[config.mk]
export PLATFORM = asap7
export DESIGN_NAME = sync_fifo
export DESIGN_NICKNAME = d
export VERILOG_FILES = /design/src/rtl/sync_fifo.sv
export SDC_FILE = /design/constraint.sdc
export NUM_CORES = 1
export LEC_CHECK = 0
export ABC_CLOCK_PERIOD_IN_PS = 390
export BUFFER_PORTS_ARGS = -buffer_cell BUFx3_ASAP7_75t_R
export CAP_MARGIN = 25
export CORE_MARGIN = 0.5
export CORE_UTILIZATION = 32
export CORNER = BC
export DETAILED_ROUTE_END_ITERATION = 10
export GPL_TIMING_DRIVEN = 0
export SLEW_MARGIN = 20
export SYNTH_ARGS = -nofsm -noshare
export SYNTH_HDL_FRONTEND = slang
export SYNTH_SLANG_ARGS = --single-unit
[constraint.sdc]
# times in ps, capacitances in fF
create_clock -name clk -period 390 [get_ports clk]
set_clock_uncertainty 20 [all_clocks]
set_input_delay 19.5 -clock clk [delete_from_list [all_inputs] [get_ports clk]]
set_output_delay 19.5 -clock clk [all_outputs]
set_load 1 [all_outputs]
[src/rtl/sync_fifo.sv]
// Single-clock FIFO with occupancy count, almost-full/empty thresholds,
// sticky overflow/underflow flags, synchronous flush and optional FWFT output.
module sync_fifo #(
    parameter int unsigned data_width          = 8,
    parameter int unsigned fifo_depth          = 32,
    parameter int unsigned addr_width          = $clog2(fifo_depth),
    parameter bit          fwft                = 1'b0,
    parameter int unsigned almost_full_thresh  = fifo_depth - 4,
    parameter int unsigned almost_empty_thresh = 4
) (
    input  logic                  clk,
    input  logic                  rst,
    input  logic                  clr,
    input  logic                  wr_en,
    input  logic [data_width-1:0] din,
    input  logic                  rd_en,
    output logic [data_width-1:0] dout,
    output logic                  full,
    output logic                  empty,
    output logic                  almost_full,
    output logic                  almost_empty,
    output logic [addr_width:0]   count,
    output logic                  overflow,
    output logic                  underflow
);
    localparam int unsigned cnt_width = addr_width + 1;

    logic [data_width-1:0] mem [fifo_depth];
    logic [addr_width:0]   wr_ptr;
    logic [addr_width:0]   rd_ptr;
    logic                  valid;
    logic                  valid_nxt;
    logic                  wr_acc;
    logic                  rd_acc;
    logic                  mem_rd;
    logic                  mem_has;
    logic [addr_width:0]   count_nxt;

    // Accept/pop decisions and next occupancy; clr wins over both requests.
    always_comb begin
        wr_acc    = wr_en & ~full & ~clr;
        rd_acc    = rd_en & ~empty & ~clr;
        mem_has   = (wr_ptr != rd_ptr);
        mem_rd    = rd_acc;
        valid_nxt = valid;
        count_nxt = count;
        if (fwft) begin
            // Refill the output register whenever it is free or being popped.
            mem_rd = mem_has & (~valid | rd_acc) & ~clr;
            if (mem_rd) begin
                valid_nxt = 1'b1;
            end else if (rd_acc) begin
                valid_nxt = 1'b0;
            end
        end
        if (clr) begin
            valid_nxt = 1'b0;
            count_nxt = '0;
        end else if (wr_acc & ~rd_acc) begin
            count_nxt = count + cnt_width'(1);
        end else if (rd_acc & ~wr_acc) begin
            count_nxt = count - cnt_width'(1);
        end
    end

    // Storage write port.
    always_ff @(posedge clk) begin
        if (wr_acc) begin
            mem[wr_ptr[addr_width-1:0]] <= din;
        end
    end

    // Pointers, output register and status flags.
    always_ff @(posedge clk or posedge rst) begin
        if (rst) begin
            wr_ptr       <= '0;
            rd_ptr       <= '0;
            valid        <= 1'b0;
            dout         <= '0;
            count        <= '0;
            full         <= 1'b0;
            empty        <= 1'b1;
            almost_full  <= (almost_full_thresh == 0);
            almost_empty <= 1'b1;
            overflow     <= 1'b0;
            underflow    <= 1'b0;
        end else begin
            if (clr) begin
                wr_ptr <= '0;
                rd_ptr <= '0;
            end else begin
                if (wr_acc) begin
                    wr_ptr <= wr_ptr + cnt_width'(1);
                end
                if (mem_rd) begin
                    rd_ptr <= rd_ptr + cnt_width'(1);
                end
            end
            if (mem_rd) begin
                dout <= mem[rd_ptr[addr_width-1:0]];
            end
            valid        <= valid_nxt;
            count        <= count_nxt;
            full         <= (32'(count_nxt) == fifo_depth);
            empty        <= fwft ? ~valid_nxt : (count_nxt == '0);
            almost_full  <= (32'(count_nxt) >= almost_full_thresh);
            almost_empty <= (32'(count_nxt) <= almost_empty_thresh);
            overflow     <= ~clr & (overflow | (wr_en & full));
            underflow    <= ~clr & (underflow | (rd_en & empty));
        end
    end
endmodule

==> results.py, run 1 <==
metrics = {
    "clock_tree": {
        "cts_tree": "built",
        "clock_path_buffers": 3,
        "cts_resized": 0,
        "ctsHtreeMaxLevel": 1,
        "cts_num_sinks": 286,
        "numCtsBuffers": 17,
        "clk_latency_ps": 68,
        "postCtsHoldBufs": 58,
        "cts.clk_slew.worst_paths_ps": 15,
        "clockRootBuffer": "BUFx8",
        "post-cts-setup-buffers": 0,
    },
    "cells_and_area": {
        "final_util": 0.357,
        "layout.area.seq_um2": 86.0,
        "multiInputGateArea_um2": 95.6,
        "fillCellCount": 2892,
        "diodes": 0,
        "syn2layout_area_growth_pct": 10.5,
        "fin_nets": 1673,
        "drive_above_1_share": 0.310,
    },
    "power_and_ir_drop": {
        "switching_share": 0.294,
        "p_int_w": 0.00205,
        "p_clk_frac": 0.299,
        "cellPowerDensity_nw_per_um2": 13400,
        "power_switching_w": 0.000854,
        "p_comb_frac": 0.256,
        "leakage_nw": 145,
        "seq_power_share": 0.446,
        "irDropWorstVdd_mv": 3.78,
    },
    "detailed_routing": {
        "dr.pass1.iters": 5,
        "via_per_inst": 7.82,
        "ant_nets": 0,
        "route.detailed.drc": 0,
        "m2_length_um": 2120,
        "wl_per_cell_um": 2.95,
        "first_iter_violations": 375,
        "wl_um": 5460,
        "wl_m3_um": 2700,
        "vias": 14500,
        "m4WireLength_um": 533,
    },
    "critical_path": {
        "crit_type": "reg -> reg",
        "worst_setup_path_end_kind": "flip-flop",
        "startpoint_type": "flip-flop",
        "cp_max_fo": 10,
        "crit_arrival_ps": 317,
        "cp.required_ps": 427,
    },
    "grt": {
        "grt_pass1_wl_um": 7820,
        "grt_max_degree": 31,
        "gr-total-overflow": 0,
        "grt_pass1_vias": 12600,
        "use_m3": 0.203,
        "m2_usage": 0.227,
        "track_usage": 0.0971,
        "busiest_layer": "M2",
        "m4_usage": 0.0266,
    },
    "floorplanning": {
        "die-area_um2": 663,
        "coreArea_um2": 606,
        "die_x_um": 25.8,
        "start_util": 0.324,
        "pin_count": 33,
        "rows": 91,
        "die_h_um": 25.8,
    },
    "timing": {
        "maxSlewViolCount": 0,
        "tightest_slew_ps": 190,
        "min_period_ps": 280,
        "setup_tns_ps": 0,
        "maxSlewHeadroom": 0.405,
        "fmax_ghz": 3.57,
        "setup_viol": 0,
        "setup_slack_ps": 110,
        "rsz0062_at_grt": "no",
        "finalHoldViolations": 0,
        "layout_worst_path_cycle_share": 0.719,
        "whs_ps": 2.62,
    },
    "outcome": {
        "status": "complete, no violations",
    },
    "place": {
        "dp_hpwl_um": 3890,
        "post-place-ws_ps": 122,
        "port_buffers": 31,
        "routabilityCongestion": 0.616,
    },
    "logic_synthesis": {
        "seq_area_frac_synth": 0.439,
        "synth-seq-cells": 286,
        "ys_types": 37,
        "yosys_warnings": 1,
        "synth_ff_type": "DFFHQNx1",
        "yosys-top-cells-area": "DFFHQNx1, AO21x1, NOR2x1",
        "synth_top_area_frac": 0.381,
        "synth_top_area_cell": "DFFHQNx1",
        "async_flop_share": 0.105,
        "synth_area_per_cell_um2": 0.129,
        "netlist_area_um2": 196,
        "syn_inst": 1520,
    },
    "worst_hold_path": {
        "hold_path.class": "in -> reg",
    },
    "flow_run": {
        "cap_violations": 0,
    },
}
==> flip-flops by register name (all words and copies together) (netlist names) <==
name	count
mem	256
dout	8
count	6
rd_ptr	5
wr_ptr	5
almost_empty	1
almost_full	1
empty	1
full	1
overflow	1
underflow	1
==> area by class of cell <==
class | instances | share of cell area
Tie cell | 30 | 0.00605
Clock inverter | 5 | 0.00309
Multi-Input combinational cell | 1000 | 0.441
Buffer | 119 | 0.0439
Clock buffer | 23 | 0.0285
Tap cell | 182 | 0.0245
Timing Repair Buffer | 92 | 0.0330
Sequential cell | 286 | 0.397
Inverter | 114 | 0.0230
==> synthesized netlist by cell type (6+ instances only) <==
cell type,n
OA211x2,88
OR3x1,32
AO221x1,6
BUFx2,86
AND2x2,70
OR4x1,9
AND3x1,25
NAND2x1,171
BUFx3,29
DFFASRHQNx1,30
XNOR2x2,12
AOI22x1,8
AO21x1,245
OA21x2,85
NOR2x1,200
INVx1,114
DFFHQNx1,256
==> through the flow <==
step	instances	instance area, um2	power, W
floorplan	1549	197	0.00188
global placement	1762	205	0.00205
detailed placement	1762	205	0.00205
CTS	1848	217	0.00290
global route	1851	217	0.00296
finish	1851	217	0.00290
==> final timing paths <==
| kind | depth (start not counted) | slack (ps) | endpoint | startpoint |
|---|---|---|---|---|
| min reg2reg | 2 | 24 | mem[30][4] | mem[30][4] |
| max in group asynchronous | 4 | 277 | empty | rst |
| max reg2reg | 9 | 110 | mem[1][6] | full |
| max | 9 | 110 | mem[1][6] | full |
| min | 6 | 3 | wr_ptr[1] | wr_en |
| min in group asynchronous | 4 | 3 | underflow | rst |
==> placed cells by master (no fill, tap or decap), drive strengths merged <==
master,n
AND3,25
AO222,2
AOI211,1
AOI221,5
AND4,3
XNOR2,12
AND5,1
OR3,32
AOI22,8
INV,118
DFFASRHQN,30
BUF,234
DFFHQN,256
NOR2,200
OR2,5
AOI21,2
CKINVDC,1
AO221,6
AO31,1
AO21,245
OAI21,4
TIEHI,30
OA21,85
OA211,88
OR5,5
AND2,74
NAND2,172
OR4,9
OA22,4
OA33,4
AO32,5
AO33,2
==> cell families (layout without fill, tap and decap cells) <==
group / count (synthesis) / after routing / synth area share
simple gates: 526 / 526 / 0.238
compound gates: 462 / 462 / 0.239
flops: 286 / 286 / 0.439
buf+inv: 233 / 353 / 0.0739
xor+xnor: 12 / 12 / 0.00981
other cells: 1 / 30 / 0.000223
==> critical path, stage by stage, from the launching register on <==
cell	delay (ps)
DFFASRHQNx1	52
AND2x2	30
AND2x2	21
AND3x1	28
NAND2x1	33
BUFx2	32
NOR2x1	10
BUFx2	15
AOI21x1	8
BUFx2	14
==> routing by layer <==
metal / share of wire / up-vias
M2: 0.39 / 8144
M3: 0.49 / 933
M5: 0.020 / 2
M7: 0 / -
M6: 0 / 0
M1: - / 5302
M4: 0.098 / 91
==> power by group through the flow <==
stage               Combinational (W)  Clock, W  Sequential (W)
CTS                          0.000736  0.000870         0.00130
global route                 0.000766  0.000901         0.00130
floorplan                    0.000559         0         0.00132
finish                       0.000742  0.000867         0.00129
global placement             0.000717         0         0.00133
detailed placement           0.000719         0         0.00133
(Power assumes the default switching activity.)
==> run 2: changes to the inputs <==
--- a/config.mk
+++ b/config.mk
@@ -5,7 +5,8 @@
 export SDC_FILE = /design/constraint.sdc
 export NUM_CORES = 1
 export LEC_CHECK = 0
-export ABC_CLOCK_PERIOD_IN_PS = 390
+export ABC_AREA = 1
+export ABC_CLOCK_PERIOD_IN_PS = 290
 export BUFFER_PORTS_ARGS = -buffer_cell BUFx3_ASAP7_75t_R
 export CAP_MARGIN = 25
 export CORE_MARGIN = 0.5
==> constraint.sdc (replaced) <==
# times in ps, capacitances in fF
create_clock -name clk -period 290 [get_ports clk]
set_clock_uncertainty 20 [all_clocks]
set_input_delay 14.5 -clock clk [delete_from_list [all_inputs] [get_ports clk]]
set_output_delay 14.5 -clock clk [all_outputs]
set_load 1 [all_outputs]
==> run 2 against run 1 <==
Net effect: die area up 6.7%; routed wire length increased by 6.7%; non-clock buffer count is 4 lower; total power grew 36%; via count rose by 3.8%; register-to-register slack worse by 95 ps; synthesized cell count grew 5.9%.
==> results.py, run 2 <==
metrics = {
    "outcome": {
        "status": "complete, no violations",
    },
    "clock_tree": {
        "cts_resized": 0,
        "cts_num_sinks": 286,
        "post-cts-setup-buffers": 0,
        "clock_path_buffers": 3,
        "cts_tree": "built",
        "numCtsBuffers": 17,
        "cts.clk_slew.worst_paths_ps": 16,
        "ctsHtreeMaxLevel": 1,
        "clockRootBuffer": "BUFx8",
        "postCtsHoldBufs": 62,
        "clk_latency_ps": 70,
    },
    "timing": {
        "fmax_ghz": 3.64,
        "maxSlewViolCount": 0,
        "maxSlewHeadroom": 0.680,
        "setup_viol": 0,
        "finalHoldViolations": 0,
        "tightest_slew_ps": 102,
        "min_period_ps": 275,
        "setup_tns_ps": 0,
        "layout_worst_path_cycle_share": 0.947,
        "rsz0062_at_grt": "no",
    },
    "logic_synthesis": {
        "synth-seq-cells": 286,
        "seq_area_frac_synth": 0.410,
        "synth_ff_type": "DFFHQNx1",
        "yosys-top-cells-area": "DFFHQNx1, OA21x2, NOR2x1",
        "post-synth-top-count-cell": "DFFHQNx1",
        "ys_types": 37,
        "netlist_area_um2": 210,
        "synth_area_per_cell_um2": 0.130,
        "synth_top_area_frac": 0.356,
        "async_flop_share": 0.105,
        "synth_top_area_cell": "DFFHQNx1",
        "syn_inst": 1609,
        "synth_common_cells": "DFFHQNx1, OA21x2, NOR2x1",
        "yosys_warnings": 1,
    },
    "detailed_routing": {
        "wl_per_cell_um": 2.92,
        "via_per_inst": 7.52,
        "vias": 15000,
        "ant_nets": 0,
        "dr.pass1.iters": 4,
        "route.detailed.drc": 0,
        "first_iter_violations": 256,
        "wl_um": 5830,
    },
    "worst_hold_path": {
        "hold_path.startpoint": "din[7]",
        "hold_end": "mem[6][7]",
        "hold-path-cell-count": 6,
        "hold_path.class": "in -> reg",
    },
    "place": {
        "dp_hpwl_um": 4010,
        "dp_cells": 1903,
        "routabilityCongestion": 0.600,
        "port_buffers": 29,
    },
    "floorplanning": {
        "die_h_um": 26.6,
        "rows": 94,
        "start_util": 0.324,
        "coreArea_um2": 648,
        "die_x_um": 26.6,
        "pin_count": 33,
        "die-area_um2": 708,
    },
    "cells_and_area": {
        "fin_nets": 1765,
        "fin_cells": 1998,
        "layout.area.seq_um2": 86.0,
        "layout_commonest_cell": "DFFHQNx1",
        "diodes": 0,
        "mostFrequentLayoutCells": "DFFHQNx1, OA21x2, NOR2x1",
        "largest_reg_flops": 256,
        "fillCellCount": 3121,
        "syn2layout_area_growth_pct": 10.6,
        "multiInputGateArea_um2": 106,
        "drive_above_1_share": 0.284,
    },
    "critical_path": {
        "r2r_end": "dout[0]",
        "cp.required_ps": 321,
        "cp_max_fo": 10,
        "crit_type": "reg -> reg",
        "r2r_cells": 9,
        "crit_arrival_ps": 306,
        "startpoint_type": "flip-flop",
        "worst_setup_path_end_kind": "flip-flop",
        "rrSetupSlack_ps": 15,
        "rr_startpoint": "rd_ptr[1]",
    },
    "grt": {
        "track_usage": 0.0978,
        "grt_pass1_vias": 12700,
        "grt_max_degree": 31,
        "gr-total-overflow": 0,
        "grt_pass1_wl_um": 8240,
    },
    "power_and_ir_drop": {
        "leakage_nw": 158,
        "irDropWorstVdd_mv": 6.23,
        "cellPowerDensity_nw_per_um2": 17000,
    },
    "flow_run": {
        "cap_violations": 0,
    },
}
## run 2: cell count changes in the layout (fill, tap and decap cells not counted), moves of 21 or more
| cell | previous run | this run |
|---|---|---|
| INVx1 | 114 | 150 |
| BUFx2 | 149 | 123 |
| OA211x2 | 88 | 1 |
| NAND2x2 | 1 | 34 |
| AO21x1 | 245 | 177 |
| AND2x2 | 70 | 14 |
| NAND2x1 | 171 | 192 |
| AOI21x1 | 2 | 60 |
| BUFx6f | 3 | 26 |
| OR3x1 | 32 | 1 |
| OA21x2 | 85 | 196 |
| OAI21x1 | 4 | 106 |
## run 2: layout make-up
| type | count | area share |
|---|---|---|
| inverters | 160 | 0.0311 |
| repair buffers | 95 | 0.0324 |
| multi-input cells | 1050 | 0.455 |
| clock inverters | 7 | 0.00295 |
| well taps | 236 | 0.0297 |
| clock buffers | 22 | 0.0251 |
| flip-flops and latches | 286 | 0.371 |
| plain buffers | 112 | 0.0478 |
| tie cells | 30 | 0.00565 |
## run 2: critical path: stages, from the launching register on
cell	delay (ps)
DFFASRHQNx1	48
BUFx2	34
NOR2x2	30
BUFx2	38
AOI22x1	12
NAND2x1	12
AOI21x1	10
NAND2x1	16
AOI21x1	14
OAI21x1	11
## run 2: kinds of logic after synthesis
group                     after synthesis  synth area share
other                                   1          0.000208
AOI/OAI and AO/OA                     575             0.288
DFF                                   286             0.410
buffers and inverters                 272            0.0872
and+or+nand+nor                       472             0.213
xor gates and xnor gates                3           0.00236
## run 2: power breakdown
part | internal (W) | switching, W | leakage (nW)
combinational | 0.000455 | 0.000619 | 112
clock | 0.000580 | 0.000569 | 6.28
sequential | 0.00164 | 0.0000836 | 39.5
total | 0.00267 | 0.00127 | 158
## run 2: per-stage QoR
stage / hold WS [ps] / power, W / util / instance area (um2) / worst slack [ps]
CTS: 1.65 / 0.00395 / 0.357 / 232 / 24.8
global placement: 14.0 / 0.00281 / 0.340 / 221 / 28.0
detailed placement: 14.2 / 0.00282 / 0.340 / 221 / 27.8
floorplan: 0.0724 / 0.00259 / - / 211 / 70.5
global route: 0.199 / 0.00403 / 0.358 / 232 / 14.0
finish: 3.19 / 0.00394 / 0.358 / 232 / 15.2
## run 2: how the worst max path moves through the flow
stage	startpoint	endpoint	slack [ps]	cells after the start
2_1_floorplan	count[0]	almost_empty	70	9
3_3_place_gp	rd_ptr[1]	dout[0]	28	9
3_5_place_dp	rd_ptr[1]	dout[0]	28	9
4_1_cts	rd_ptr[1]	dout[0]	25	9
5_1_grt	rd_ptr[1]	dout[0]	14	9
6_report	rd_ptr[1]	dout[0]	15	9
## run 2: per-layer routing
layer / global-route usage / vias to the layer above / wire [um]
M1: - / 5463 / -
M2: 0.248 / 8594 / 2390
M3: 0.196 / 895 / 2770
M4: 0.0202 / 76 / 562
M5: 0.0116 / 0 / 101
M6: 0 / 0 / 0
M7: 0 / - / 0
==> run 3: changes to the inputs <==
--- a/config.mk
+++ b/config.mk
@@ -5,7 +5,6 @@
 export SDC_FILE = /design/constraint.sdc
 export NUM_CORES = 1
 export LEC_CHECK = 0
-export ABC_AREA = 1
 export ABC_CLOCK_PERIOD_IN_PS = 290
 export BUFFER_PORTS_ARGS = -buffer_cell BUFx3_ASAP7_75t_R
 export CAP_MARGIN = 25
==> run 3 against run 2 <==
Net effect: critical path type unchanged; cell count shrank 7.3%; the flow now finishes with violations (negative hold slack); hold slack worse by 4.7 ps; non-clock buffer count rose by 6; sequential power about the same; largest power group unchanged; largest cell class unchanged; design area shrank 6.6%; clock power hardly changed; combinational power decreased by 7%.
==> results.py, run 3 (synthesized netlist as in run 1, its figures left out) <==
metrics = {
    "floorplanning": {
        "die-area_um2": 663,
        "pin_count": 33,
        "die_h_um": 25.8,
        "start_util": 0.324,
        "die_x_um": 25.8,
        "coreArea_um2": 606,
        "rows": 91,
    },
    "outcome": {
        "status": "finished, violations left",
        "violations": "negative hold slack",
    },
    "flow_run": {
        "cap_violations": 0,
    },
    "critical_path": {
        "rr_startpoint": "full",
        "crit_type": "reg -> reg",
        "cp.required_ps": 326,
        "r2r_cells": 9,
        "crit_arrival_ps": 315,
        "rrSetupSlack_ps": 11,
        "startpoint_type": "flip-flop",
        "cp_max_fo": 10,
        "worst_setup_path_end_kind": "flip-flop",
        "r2r_end": "mem[1][6]",
    },
    "timing": {
        "whs_ps": -1.56,
        "maxSlewViolCount": 0,
        "min_period_ps": 279,
        "tightest_slew_ps": 190,
        "rsz0062_at_grt": "no",
        "fmax_ghz": 3.58,
        "setup_tns_ps": 0,
        "setup_viol": 0,
        "layout_worst_path_cycle_share": 0.962,
        "maxSlewHeadroom": 0.406,
        "finalHoldViolations": 7,
    },
    "clock_tree": {
        "cts_resized": 0,
        "ctsHtreeMaxLevel": 1,
        "clock_path_buffers": 3,
        "cts_tree": "built",
        "cts_num_sinks": 286,
        "numCtsBuffers": 17,
        "clockRootBuffer": "BUFx8",
        "clk_latency_ps": 70,
        "cts.clk_slew.worst_paths_ps": 19,
    },
    "power_and_ir_drop": {
        "irDropWorstVdd_mv": 5.10,
        "cellPowerDensity_nw_per_um2": 18000,
        "p_clk_frac": 0.299,
        "p_int_w": 0.00275,
        "switching_share": 0.294,
        "power_switching_w": 0.00115,
        "seq_power_share": 0.446,
        "power_w": 0.00390,
        "p_comb_frac": 0.256,
        "leakage_nw": 145,
    },
    "place": {
        "port_buffers": 31,
        "routabilityCongestion": 0.616,
        "dp_hpwl_um": 3890,
    },
    "grt": {
        "grt_max_degree": 31,
        "grt_pass1_wl_um": 7830,
        "track_usage": 0.0972,
        "grt_pass1_vias": 12700,
        "gr-total-overflow": 0,
    },
    "cells_and_area": {
        "mostFrequentLayoutCells": "DFFHQNx1, AO21x1, NOR2x1",
        "fin_nets": 1675,
        "final_util": 0.358,
        "syn2layout_area_growth_pct": 10.6,
        "drive_above_1_share": 0.311,
        "diodes": 0,
        "layout_commonest_cell": "DFFHQNx1",
        "largest_reg_flops": 256,
    },
    "detailed_routing": {
        "ant_nets": 0,
        "first_iter_violations": 378,
        "via_per_inst": 7.81,
        "wl_um": 5460,
        "vias": 14500,
        "dr.pass1.iters": 4,
        "route.detailed.drc": 0,
        "wl_per_cell_um": 2.95,
    },
    "worst_hold_path": {
        "hold_path.class": "in -> async",
    },
}
-- run 3: changes by cell type in the layout (fill, tap and decap cells not counted), moves of 36 or more --
cell,delta
OA21x2,-111
OAI21x1,-102
OA211x2,+87
AO21x1,+68
AOI21x1,-58
AND2x2,+56
INVx1,-36
-- run 3: power groups by stage --
stage	Combinational (W)	Sequential (W)	Clock [W]
after floorplan	0.000752	0.00178	0
after global placement	0.000964	0.00179	0
after detailed placement	0.000967	0.00179	0
after CTS	0.000992	0.00174	0.00117
after global routing	0.00103	0.00174	0.00121
final	0.000999	0.00174	0.00116
-- run 3: worst max-delay path, cell delays in order (launching register included) --
cell and delay, ps:
DFFASRHQNx1 52, AND2x2 30, AND2x2 21, AND3x1 28, NAND2x1 33, BUFx2 32
NOR2x1 10, BUFx2 15, AOI21x1 8, BUFx2 14
-- run 3: per-layer routing --
layer,up-vias,wire (um),GRT usage
M6,0,0,0
M4,96,562,0.0269
M3,933,2690,0.203
M5,0,116,0.0132
M2,8144,2090,0.227
M7,-,0,0
M1,5306,-,-
-- run 3: cell type report --
class                   count  area, um2
plain buffers             119       9.51
inverters                 114       4.99
clock inverters             5      0.671
fillers                  2889        389
clock buffers              23       6.18
well taps                 182       5.31
multi-input cells        1000       95.6
flip-flops and latches    286       86.0
repair buffers             94       7.30
tie cells                  30       1.31
-- run 3: worst max-delay path by stage --
stage	from	depth (start not counted)	to
floorplan	full	9	mem[31][6]
detailed placement	rd_ptr[1]	7	dout[4]
global placement	rd_ptr[1]	7	dout[4]
finish	full	9	mem[1][6]
CTS	full	9	mem[1][6]
global route	full	9	mem[1][6]
-- run 3: metrics by stage --
stage                     std cells  worst slack [ps]  area (um2)
after floorplan                1549              52.7         197
after global placement         1762              19.8         205
after detailed placement       1762              22.3         205
after CTS                      1853              12.4         217
after global routing           1853            0.0614         217
final                          1853              11.0         217
-- run 3: what timing repair did --
action | CTS | global route
setup buffers | 0 | 0
hold endpoints to repair | 309 | 0
hold buffers | 63 | 0
